==> config.mk <==
export PLATFORM = ihp-sg13g2
export DESIGN_NAME = ara_eoc_regs
export DESIGN_NICKNAME = d
export VERILOG_FILES = /design/src/rtl/ara_eoc_regs_pkg.sv /design/src/rtl/ara_eoc_wjoin.sv /design/src/rtl/ara_eoc_regs.sv
export SDC_FILE = /design/constraint.sdc
export NUM_CORES = 1
export LEC_CHECK = 0
export BUFFER_PORTS_ARGS = -buffer_cell sg13g2_buf_2
export CAP_MARGIN = 15
export CORE_ASPECT_RATIO = 1.5
export CORE_MARGIN = 30
export CORE_UTILIZATION = 50
export CTS_BUF_LIST = sg13g2_buf_4 sg13g2_buf_8 sg13g2_buf_16
export DETAILED_ROUTE_END_ITERATION = 8
export GPL_ROUTABILITY_DRIVEN = 0
export PLACE_DENSITY = 0.77
export SYNTH_ARGS = -nofsm -noshare
export SYNTH_HDL_FRONTEND = slang
export SYNTH_HIERARCHICAL = 1
export SYNTH_SLANG_ARGS = --single-unit
==> constraint.sdc <==
create_clock -name clk_i -period 1.7 [get_ports clk_i]
set_clock_uncertainty 0.2 [all_clocks]
set_input_delay 0.17 -clock clk_i [delete_from_list [all_inputs] [get_ports clk_i]]
set_output_delay 0.17 -clock clk_i [all_outputs]
set_load 0.01 [all_outputs]
==> src/rtl/ara_eoc_regs_pkg.sv <==
// ---------------------------------------------------------------------------
// ara_eoc_regs_pkg
// Shared definitions for the end-of-computation register responder:
//   - register indices (address bits [4:3])
//   - AXI response encodings
//   - VCD trigger command words
//   - write / read channel FSM state encodings
// ---------------------------------------------------------------------------
package ara_eoc_regs_pkg;

   // Register byte offsets and the word index derived from addr[4:3]
   localparam logic [7:0] OFF_EXIT          = 8'h00;
   localparam logic [7:0] OFF_EVENT_TRIGGER = 8'h08;
   localparam logic [7:0] OFF_DRAM_END      = 8'h10;
   localparam logic [7:0] OFF_CYCLE         = 8'h18;

   localparam logic [1:0] REG_EXIT          = OFF_EXIT[4:3];
   localparam logic [1:0] REG_EVENT_TRIGGER = OFF_EVENT_TRIGGER[4:3];
   localparam logic [1:0] REG_DRAM_END      = OFF_DRAM_END[4:3];
   localparam logic [1:0] REG_CYCLE         = OFF_CYCLE[4:3];

   typedef enum logic [1:0] {
      RESP_OKAY   = 2'b00,
      RESP_SLVERR = 2'b10
   } axi_resp_t;

   localparam logic [63:0] VCD_TRIGGER_ON  = 64'h1;
   localparam logic [63:0] VCD_TRIGGER_OFF = '1;

   typedef enum logic {
      W_IDLE = 1'b0,
      W_RESP = 1'b1
   } w_state_t;

   typedef enum logic {
      R_IDLE = 1'b0,
      R_RESP = 1'b1
   } r_state_t;

endpackage

==> src/rtl/ara_eoc_wjoin.sv <==
// ---------------------------------------------------------------------------
// ara_eoc_wjoin
// AXI4-Lite write-address / write-data capture and join, plus the B channel
// state machine. AW and W are accepted independently; once both are present
// (held from an earlier cycle or handshaking this cycle) fire_o pulses for one
// cycle and the FSM waits in W_RESP until the response is accepted.
//
// Ports:
//   clk_i, rst_ni             clock, asynchronous active-low reset
//   awaddr_i/awvalid_i/awready_o   write-address channel
//   wdata_i/wstrb_i/wvalid_i/wready_o  write-data channel
//   bvalid_o/bready_i         write-response handshake
//   addr_o/data_o/strb_o      joined write (held value or live input)
//   fire_o                    one-cycle pulse: register update this edge
// ---------------------------------------------------------------------------
module ara_eoc_wjoin
   import ara_eoc_regs_pkg::*;
#(
   parameter int unsigned AddrWidth = 64
) (
   input  logic                 clk_i,
   input  logic                 rst_ni,
   input  logic [AddrWidth-1:0] awaddr_i,
   input  logic                 awvalid_i,
   output logic                 awready_o,
   input  logic [63:0]          wdata_i,
   input  logic [7:0]           wstrb_i,
   input  logic                 wvalid_i,
   output logic                 wready_o,
   output logic                 bvalid_o,
   input  logic                 bready_i,
   output logic [AddrWidth-1:0] addr_o,
   output logic [63:0]          data_o,
   output logic [7:0]           strb_o,
   output logic                 fire_o
);

   w_state_t             r_state;
   w_state_t             w_state_next;
   logic                 r_aw_held;
   logic                 r_w_held;
   logic [AddrWidth-1:0] r_addr;
   logic [63:0]          r_data;
   logic [7:0]           r_strb;

   always_comb begin
      w_state_next = r_state;
      awready_o    = 1'b0;
      wready_o     = 1'b0;
      bvalid_o     = 1'b0;
      fire_o       = 1'b0;
      case (r_state)
         W_IDLE: begin
            awready_o = !r_aw_held;
            wready_o  = !r_w_held;
            // A channel not yet held can only be "present" through a
            // handshake this cycle, since its ready is high.
            if ((r_aw_held || awvalid_i) && (r_w_held || wvalid_i)) begin
               fire_o       = 1'b1;
               w_state_next = W_RESP;
            end
         end
         W_RESP: begin
            bvalid_o = 1'b1;
            if (bready_i) begin
               w_state_next = W_IDLE;
            end
         end
      endcase
   end

   always_ff @(posedge clk_i or negedge rst_ni) begin
      if (!rst_ni) begin
         r_state   <= W_IDLE;
         r_aw_held <= 1'b0;
         r_w_held  <= 1'b0;
         r_addr    <= '0;
         r_data    <= '0;
         r_strb    <= '0;
      end else begin
         r_state <= w_state_next;
         if (awvalid_i && awready_o) begin
            r_aw_held <= 1'b1;
            r_addr    <= awaddr_i;
         end
         if (wvalid_i && wready_o) begin
            r_w_held <= 1'b1;
            r_data   <= wdata_i;
            r_strb   <= wstrb_i;
         end
         if ((r_state == W_RESP) && bready_i) begin
            r_aw_held <= 1'b0;
            r_w_held  <= 1'b0;
         end
      end
   end

   // Bypass so the update can happen on the very edge of the last handshake
   assign addr_o = r_aw_held ? r_addr : awaddr_i;
   assign data_o = r_w_held  ? r_data : wdata_i;
   assign strb_o = r_w_held  ? r_strb : wstrb_i;

endmodule

==> src/rtl/ara_eoc_regs.sv <==
// ---------------------------------------------------------------------------
// ara_eoc_regs
// Memory-mapped end-of-computation / control register responder on an
// AXI4-Lite slave port (64-bit data).
//   0x00 EXIT           RW, sticky once bit 0 is set (drives exit_o)
//   0x08 EVENT_TRIGGER  RW, VCD dump trigger (drives event_trigger_o)
//   0x10 DRAM_END       RO, DRAMBase + DRAMLength
//   0x18 CYCLE          RO, free-running cycle counter
// Only addr[4:3] is decoded.
//
// Build option: ARA_EOC_EVENT_TRIGGER_EN. When undefined the EVENT_TRIGGER
// register is absent: event_trigger_o is 0, writes to 0x08 return SLVERR and
// reads return 0.
//
// Ports: clk_i, rst_ni (async active-low); AXI4-Lite AW/W/B/AR/R channels;
// exit_o and event_trigger_o registered control outputs.
// ---------------------------------------------------------------------------
module ara_eoc_regs
   import ara_eoc_regs_pkg::*;
#(
   parameter logic [63:0] DRAMBase   = 64'h8000_0000,
   parameter logic [63:0] DRAMLength = 64'h4000_0000,
   parameter int unsigned AddrWidth  = 64
) (
   input  logic                 clk_i,
   input  logic                 rst_ni,
   input  logic [AddrWidth-1:0] awaddr_i,
   input  logic                 awvalid_i,
   output logic                 awready_o,
   input  logic [63:0]          wdata_i,
   input  logic [7:0]           wstrb_i,
   input  logic                 wvalid_i,
   output logic                 wready_o,
   output logic [1:0]           bresp_o,
   output logic                 bvalid_o,
   input  logic                 bready_i,
   input  logic [AddrWidth-1:0] araddr_i,
   input  logic                 arvalid_i,
   output logic                 arready_o,
   output logic [63:0]          rdata_o,
   output logic [1:0]           rresp_o,
   output logic                 rvalid_o,
   input  logic                 rready_i,
   output logic [63:0]          exit_o,
   output logic [63:0]          event_trigger_o
);

   localparam logic [63:0] DRAM_END = DRAMBase + DRAMLength;

   logic [AddrWidth-1:0] w_addr;
   logic [63:0]          w_data;
   logic [7:0]           w_strb;
   logic                 w_fire;
   logic [1:0]           w_widx;
   logic [1:0]           w_ridx;
   logic [63:0]          w_old;
   logic [63:0]          w_merged;
   logic [63:0]          w_rd_val;
   logic [63:0]          w_event_val;
   logic                 w_exit_we;
   axi_resp_t            w_bresp;
   axi_resp_t            r_bresp;
   logic [63:0]          r_exit;
   logic [63:0]          r_cycle;
   logic [63:0]          r_rdata;
   r_state_t             r_rstate;
   r_state_t             w_rstate_next;
   logic                 w_ar_hs;
   logic                 w_unused;

   ara_eoc_wjoin #(
      .AddrWidth (AddrWidth)
   ) u_wjoin (
      .clk_i     (clk_i),
      .rst_ni    (rst_ni),
      .awaddr_i  (awaddr_i),
      .awvalid_i (awvalid_i),
      .awready_o (awready_o),
      .wdata_i   (wdata_i),
      .wstrb_i   (wstrb_i),
      .wvalid_i  (wvalid_i),
      .wready_o  (wready_o),
      .bvalid_o  (bvalid_o),
      .bready_i  (bready_i),
      .addr_o    (w_addr),
      .data_o    (w_data),
      .strb_o    (w_strb),
      .fire_o    (w_fire)
   );

   assign w_widx   = w_addr[4:3];
   assign w_ridx   = araddr_i[4:3];
   // Address bits outside [4:3] are don't-care for decode
   assign w_unused = ^{w_addr[AddrWidth-1:5], w_addr[2:0],
                       araddr_i[AddrWidth-1:5], araddr_i[2:0]};

`ifdef ARA_EOC_EVENT_TRIGGER_EN
   logic        r_event;
   logic        w_event_we;
   logic [63:0] r_event_q;

   always_ff @(posedge clk_i or negedge rst_ni) begin
      if (!rst_ni) begin
         r_event_q <= '0;
      end else if (w_event_we) begin
         r_event_q <= w_merged;
      end
   end
   assign r_event     = 1'b1;
   assign w_event_val = r_event_q;
`else
   assign w_event_val = '0;
`endif
   assign event_trigger_o = w_event_val;

   // Current contents feeding the byte merge and the read mux
   always_comb begin
      w_old    = '0;
      w_rd_val = '0;
      case (w_widx)
         REG_EXIT:          w_old = r_exit;
         REG_EVENT_TRIGGER: w_old = w_event_val;
         REG_DRAM_END:      w_old = DRAM_END;
         default:           w_old = r_cycle;
      endcase
      case (w_ridx)
         REG_EXIT:          w_rd_val = r_exit;
         REG_EVENT_TRIGGER: w_rd_val = w_event_val;
         REG_DRAM_END:      w_rd_val = DRAM_END;
         default:           w_rd_val = r_cycle;
      endcase
   end

   genvar gi;
   for (gi = 0; gi < 8; gi++) begin : g_merge
      assign w_merged[gi*8 +: 8] = w_strb[gi] ? w_data[gi*8 +: 8] : w_old[gi*8 +: 8];
   end

   // Write decode: an all-zero strobe is a no-op that is always OKAY
   always_comb begin
      w_exit_we = 1'b0;
`ifdef ARA_EOC_EVENT_TRIGGER_EN
      w_event_we = 1'b0;
`endif
      w_bresp   = RESP_OKAY;
      if (w_fire && (w_strb != 8'h00)) begin
         case (w_widx)
            REG_EXIT: w_exit_we = !r_exit[0];   // sticky after done
`ifdef ARA_EOC_EVENT_TRIGGER_EN
            REG_EVENT_TRIGGER: w_event_we = r_event;
`else
            REG_EVENT_TRIGGER: w_bresp = RESP_SLVERR;
`endif
            default: w_bresp = RESP_SLVERR;
         endcase
      end
   end

   always_ff @(posedge clk_i or negedge rst_ni) begin
      if (!rst_ni) begin
         r_exit  <= '0;
         r_cycle <= '0;
         r_bresp <= RESP_OKAY;
      end else begin
         r_cycle <= r_cycle + 64'd1;
         if (w_exit_we) begin
            r_exit <= w_merged;
         end
         if (w_fire) begin
            r_bresp <= w_bresp;
         end
      end
   end

   assign exit_o  = r_exit;
   assign bresp_o = r_bresp;

   // Read channel
   assign arready_o = (r_rstate == R_IDLE);
   assign rvalid_o  = (r_rstate == R_RESP);
   assign w_ar_hs   = arvalid_i && arready_o;

   always_comb begin
      w_rstate_next = r_rstate;
      case (r_rstate)
         R_IDLE: if (arvalid_i) w_rstate_next = R_RESP;
         R_RESP: if (rready_i)  w_rstate_next = R_IDLE;
      endcase
   end

   always_ff @(posedge clk_i or negedge rst_ni) begin
      if (!rst_ni) begin
         r_rstate <= R_IDLE;
         r_rdata  <= '0;
      end else begin
         r_rstate <= w_rstate_next;
         if (w_ar_hs) begin
            r_rdata <= w_rd_val;   // pre-write value on a same-edge update
         end
      end
   end

   assign rdata_o = r_rdata;
   assign rresp_o = RESP_OKAY;   // every read is accepted

endmodule

## Yosys cells after proc, flatten, opt, wreduce, memory -nomap -nowiden

Cells that the tools add are included.

- $mul: 0
- Add/subtract/negate cells: 1
- Bitwise logic cells: 2
- Eq/ne operators: 12
- Shift operators: 0
- Muxes and demuxes: 31
- Reductions and logical operators: 24
- Magnitude comparators: 0
- Divide/modulo/power cells: 0

Operators by type and width:

| operator | count |
|---|---|
| case mux 64 bit (3 select lines) | 2 |
| 2-to-1 mux 8 bit | 9 |
| adder 64 x 1 -> 64 bit (second input constant) | 1 |
| 2-to-1 mux 64 bit | 1 |
| != test 2 bit (second input constant) | 8 |
| AND reduction 2 bit | 8 |
| 2-to-1 mux 1 bit | 14 |
| nonzero test 8 bit | 1 |
| logical AND 1 bit | 6 |
| 2-to-1 mux 5 bit | 1 |
| equality test 2 x 1 -> 1 bit (second input constant) | 2 |
| equality test 2 bit (second input constant) | 2 |
| logical NOT 2 bit | 2 |
| 2-to-1 mux 2 bit | 2 |
| case mux 1 bit (2 select lines) | 2 |
| nonzero test 2 bit | 2 |
| logical NOT 1 bit | 3 |
| logical OR 1 bit | 2 |
| inverter 1 bit | 2 |

- Memories: 0
- Bits in writable memories: 0
- Bits in read-only memories: 0
- Flip-flop bits (word level): 275
- Word-level logic and storage cells: 88
- Latch bits: 0
- Output and inout port bits: 201

## Logic depth before layout (Yosys ltp)

Gate-level depths: netlist (run 1).

- Depth in word-level cells: 7
- Mapped depth: 8

## Hierarchy

The synthesis (run 1) kept the hierarchy.

By module, submodules not included:

| module | instances | area an instance (um2) | cells each |
|---|---|---|---|
| ara_eoc_regs | 1 | 15692.2 | 772 |
| ara_eoc_wjoin | 1 | 12777.0 | 460 |

## Worst setup path before layout (run 1)

No wires, ideal clock.

- Path type: reg-to-reg
- Start point: register r_cycle[23]
- End point: register r_cycle[59]
- Buffers on the path: 3
- Stages on the path, launching flop included: 9
- Data arrival time: 1.338 ns
- Setup time: 0.123 ns
- Setup slack: 0.039 ns
- Period minus slack after synthesis: 1.661 ns
- Path through: dfrbpq_1 buf_8 and4_1 buf_8 nand4_1 nor4_2 buf_8 nand4_1 xnor2_1

- Longest elaborated chain between the ends: 1

RTL lines:

| item | RTL line | source |
|---|---|---|
| from (decl) | ara_eoc_regs.sv:64 | `logic [63:0] r_cycle;` |
| from (signal assigned) | ara_eoc_regs.sv:165 | `r_cycle <= r_cycle + 64'd1;` |
| adder 64 x 1 -> 64 bit | ara_eoc_regs.sv:165 |  |

Every way passes these cells.
A chain may end at the register's enable or synchronous reset.

## Final worst setup path (run 1)

- Start point: register r_cycle[42]
- End point: register r_cycle[51]

Same word-level chain as after synthesis.

==> qor.csv, run 1 <==
metric,value,unit
status,"finished, final reports clean",
H-tree levels,3,
Rows,69,
pwr dens,777,nW/um2
Wirelength per Cell,33.8,um
DR vias/cell,6.10,
post-layout net count,1683,
Worst Path Required,1670,ps
Flop pwr share,0.541,
clk sinks,271,
crit path max fanout,5,
die area,75700,um2
filler cell count,2085,
max-fanout violation count,0,
Comb power frac,0.205,
TNS Setup,0,ps
via count,9031,
CP endpoint kind,flop,
Least-Margin Pin Slew,306,ps
critical path arrival,1590,ps
1st-pass router iterations,4,
Placed Instances,1343,
Peak VDD IR,12400,uV
Slew Limit Fails,0,
Hold Path Class,in -> reg,
largest net degree at the start of global routing,9,
P&R area growth vs syn,24.9,%
wl on Metal2,26600,um
Tapcells,0,
Routed Metal3 length,22200,um
clock power share,0.254,
ant diodes,0,
CTS tree,built,
vias in the first global route,9413,
most frequent cells in the layout,"dfrbpq_1, buf_2, mux2_1",
CTS root buf,buf_8,
Static Leak,1290,nW
final non-filler cell total,1481,
grt ovf,0,
cells after synthesis,1037,
final-report hold violation count,0,
sequential cell area,13300,um2
cell area after synthesis,22900,um2
Period minus WS final,1620,ps
multi-input logic area,7990,um2
wire length on Metal4,1230,um
PortBufs,216,
R2R Path Start,r_cycle[42],
startpoint types,flop,
MaxCap Viol Count,0,
clock latency on the worst-skew pair,300,ps
Worst R2R End,r_cycle[51],
Total Routed Length,50000,um
R2R Setup Slk,80,ps
Die W,235,um
Die H,322,um
syn avg cell area,22.1,um2
Starting Density,0.505,
Setup crit end,r_cycle[51],
CP startpoint,r_cycle[42],
first-pass GRT wire length,72900,um
I/O pin cnt,408,
Sw Ratio,0.206,
"most common cell after layout, fill and taps aside",dfrbpq_1,
clock-pin slew on the worst setup and hold paths,30,ps
Slew headroom,0.878,
R2R cell count,7,
GRT Overall Usage,0.0849,
Synth Warn #,4,
DRC Markers,0,
top sig layer,Metal4,
Post-DP HPWL,38800,um
critical path class,reg -> reg,
CTS buffer count,43,
Final period util,0.951,
1st-iter DRT viols,453,
layout cell share with drive strength beyond 1,0.221,
Post-DRT Antenna Nets,0,
Achievable Freq,0.619,GHz
core area,45400,um2
Final Setup Violations,0,
initial antenna violation count,0,
Psw,4.59,mW
worst-case clock buffer depth,3,
final hold slack,42.6,ps
Internal,17.7,mW
==> routing by layer <==
layer   GRT usage  vias up
Metal5          0        -
Metal4    0.00386        0
Metal3      0.132      136
Metal2      0.212     4263
Metal1          -     4632
==> critical path: stages, from the launching register on <==
cell,delay (ps)
dfrbpq_1,230
and4_1,230
buf_1,100
nand4_1,170
nor4_2,140
buf_2,130
nand4_1,150
xnor2_1,130
==> power by group through the flow <==
stage	Combinational [mW]	Sequential [mW]	Clock (mW)
3_3_place_gp	4.32	12.1	0
3_5_place_dp	4.40	12.1	0
2_1_floorplan	2.97	12.0	0
6_report	4.57	12.0	5.66
5_1_grt	4.97	12.2	5.92
4_1_cts	4.59	12.1	5.71
==> through the flow <==
stage	worst slack, ps	cell area, um2	power (mW)	util
2_1_floorplan	39.2	23400	15.0	-
3_3_place_gp	47.1	25200	16.4	0.554
3_5_place_dp	16.2	25200	16.5	0.554
4_1_cts	0.224	28600	22.4	0.629
5_1_grt	-3.36	28700	23.1	0.631
6_report	83.8	28700	22.3	0.631
==> final cells by class <==
type                       count  share of cell area
clock buffer                  49              0.0707
clock inverter                 1            0.000190
inverter                       9             0.00171
multi-input combinational    610               0.279
sequential                   271               0.463
tie                           67              0.0170
timing repair buffer         474               0.168
==> repair_timing <==
action                                  4_1_cts  5_1_grt
hold endpoints to repair                    149        0
hold buffers                                 84        0
endpoints found under the setup margin        0       38
setup buffers                                 0        4
resized for setup                             0        8
==> registers in the layout, summed over array words and instances, names as in the netlist <==
name               count
u_wjoin/r_w_held       1
u_wjoin/r_aw_held      1
u_wjoin/r_addr         2
r_cycle               64
u_wjoin/r_state        1
rdata_o               64
u_wjoin/r_data        64
bresp_o                1
exit_o                64
rvalid_o               1
u_wjoin/r_strb         8
==> how the worst min path moves through the flow <==
stage	from	slack, ps	endpoint	cells past startpoint
after floorplan	bready_i	50	u_wjoin/r_aw_held	1
after global placement	rdata_o[39]	70	rdata_o[39]	2
after detailed placement	rdata_o[30]	80	rdata_o[30]	2
after CTS	awvalid_i	10	u_wjoin/r_state	5
after global routing	awvalid_i	40	u_wjoin/r_state	5
final	awvalid_i	40	u_wjoin/r_state	5
(Power assumes the default switching activity.)
==> run 2, diff against run 1 <==
--- a/config.mk
+++ b/config.mk
@@ -5,6 +5,7 @@
 export SDC_FILE = /design/constraint.sdc
 export NUM_CORES = 1
 export LEC_CHECK = 0
+export ABC_AREA = 1
 export BUFFER_PORTS_ARGS = -buffer_cell sg13g2_buf_2
 export CAP_MARGIN = 15
 export CORE_ASPECT_RATIO = 1.5
==> qor.csv, run 2 <==
metric,value,unit
Place WS,-497,ps
Period minus WS final,2260,ps
fin area,30000,um2
Area after DPL,26200,um2
vias in the first global route,10700,
cell-by-cell trace of the critical path,inv_2 > nor3_2 > nand4_1 > buf_2 > nor3_2 > nand4_1 > nor3_2 > nand4_1 > buf_2 > nor3_2 > nand4_1 > buf_4 > nor3_2 > nand4_1 > xnor2_1,
Final period util,1.33,
cells after synthesis,1228,
MaxCap Viol Count,0,
grt ovf,0,
layout cell share with drive strength beyond 1,0.218,
I/O pin cnt,408,
Die H,322,um
Post-DRT Antenna Nets,0,
syn avg cell area,18.6,um2
Rows,69,
Worst Path Required,1680,ps
Least-Margin Pin Slew,287,ps
Hold Path Class,in -> reg,
final non-filler cell total,1735,
Total Routed Length,56700,um
1st-pass router iterations,4,
post-layout net count,1937,
Slew headroom,0.886,
P&R area growth vs syn,31.5,%
grt peak-use layer,Metal2,
CTS buffer count,43,
CTS tree,built,
Achievable Freq,0.442,GHz
final core occ,0.661,
crit path max fanout,5,
Metal2 Resource Use GR,0.255,
"most common cell after layout, fill and taps aside",dfrbpq_1,
first-pass GRT wire length,83200,um
clock-pin slew on the worst setup and hold paths,30,ps
Metal4 usage,0.00346,
filler cell count,1998,
worst-case clock buffer depth,3,
Wirelength per Cell,32.7,um
H-tree levels,3,
startpoint types,flop,
multi-input logic area,8310,um2
final-report hold violation count,0,
clock latency on the worst-skew pair,310,ps
clk sinks,271,
GR Layer Usage Metal3,0.142,
DR vias/cell,6.12,
Crit-path slowest cell,dfrbpq_1,
GRT Overall Usage,0.0970,
most frequent cells in the layout,"dfrbpq_1, buf_2, nand2_1",
Slew Limit Fails,0,
die area,75500,um2
Starting Density,0.503,
Post-DP HPWL,43000,um
Critical Path Max Stage Delay,190,ps
failing checks,setup timing,
core area,45400,um2
Tapcells,0,
Final Setup Violations,46,
PortBufs,216,
CP endpoint kind,flop,
status,"finished, violations left",
CTS root buf,buf_8,
Synth Warn #,4,
Peak VDD IR,11300,uV
initial antenna violation count,0,
pwr dens,658,nW/um2
ant diodes,0,
Static Leak,1230,nW
cell area after synthesis,22800,um2
Die W,235,um
TNS Setup,-18860,ps
RSZ-0062 raised after global routing,true,
max-fanout violation count,0,
critical path class,reg -> reg,
Placed Instances,1581,
final worst slack,-560,ps
critical path arrival,2240,ps
DRC Markers,0,
sequential cell area,13300,um2
1st-iter DRT viols,655,
via count,10600,
largest net degree at the start of global routing,9,
==> run 2: routing by layer <==
layer / wire [um] / vias up / part of all wire
Metal5: 0 / - / 0
Metal4: 2480 / 0 / 0.044
Metal3: 23800 / 323 / 0.42
Metal2: 30400 / 5031 / 0.54
Metal1: - / 5266 / -
==> run 2: critical path: cells and delay by family (launching register included) <==
kind | cells | cell delay [ps]
xor+xnor | 1 | 120
simple gates | 10 | 1260
flops | 1 | 190
buf+inv | 4 | 380
==> run 2: per-stage QoR <==
step	total power, mW	hold slack (ps)
after global placement	13.7	74.5
after detailed placement	13.8	78.4
after global routing	20.4	9.62
after floorplan	12.6	51.4
after CTS	19.7	6.90
final	19.8	29.0
==> run 2: timing repair <==
action | CTS | global route
pin swaps | 5 | 15
hold endpoints to repair | 145 | 0
hold buffers | 91 | 0
setup buffers | 8 | 9
resized for setup | 28 | 25
cloned | 0 | 0
endpoints found under the setup margin | 54 | 120
==> run 2: where the power goes <==
part           switching [mW]  total, mW  internal, mW
logic                    1.80       3.50          1.70
clock network            1.90       5.69          3.79
registers               0.387       10.6          10.2
total                    4.09       19.8          15.7
==> run 2: path summary, 6_finish.rpt <==
kind                                     from  cells after the start  slack [ps]            endpoint
max                                r_cycle[2]                     15        -560         r_cycle[54]
min                                  wvalid_i                      4          30   u_wjoin/r_strb[5]
max reg2reg                        r_cycle[2]                     15        -560         r_cycle[54]
min reg2reg                u_wjoin/r_data[44]                      2          80  u_wjoin/r_data[44]
max in group asynchronous              rst_ni                      3         780  u_wjoin/r_data[43]
min in group asynchronous              rst_ni                      2          90         r_cycle[50]
==> run 2: area by class of cell <==
| cell class | count | area share |
|---|---|---|
| flip-flops and latches | 271 | 0.442 |
| multi-input cells | 764 | 0.276 |
| clock inverters | 1 | 0.000181 |
| inverters | 45 | 0.00876 |
| repair buffers | 538 | 0.189 |
| tie cells | 67 | 0.0162 |
| clock buffers | 49 | 0.0675 |
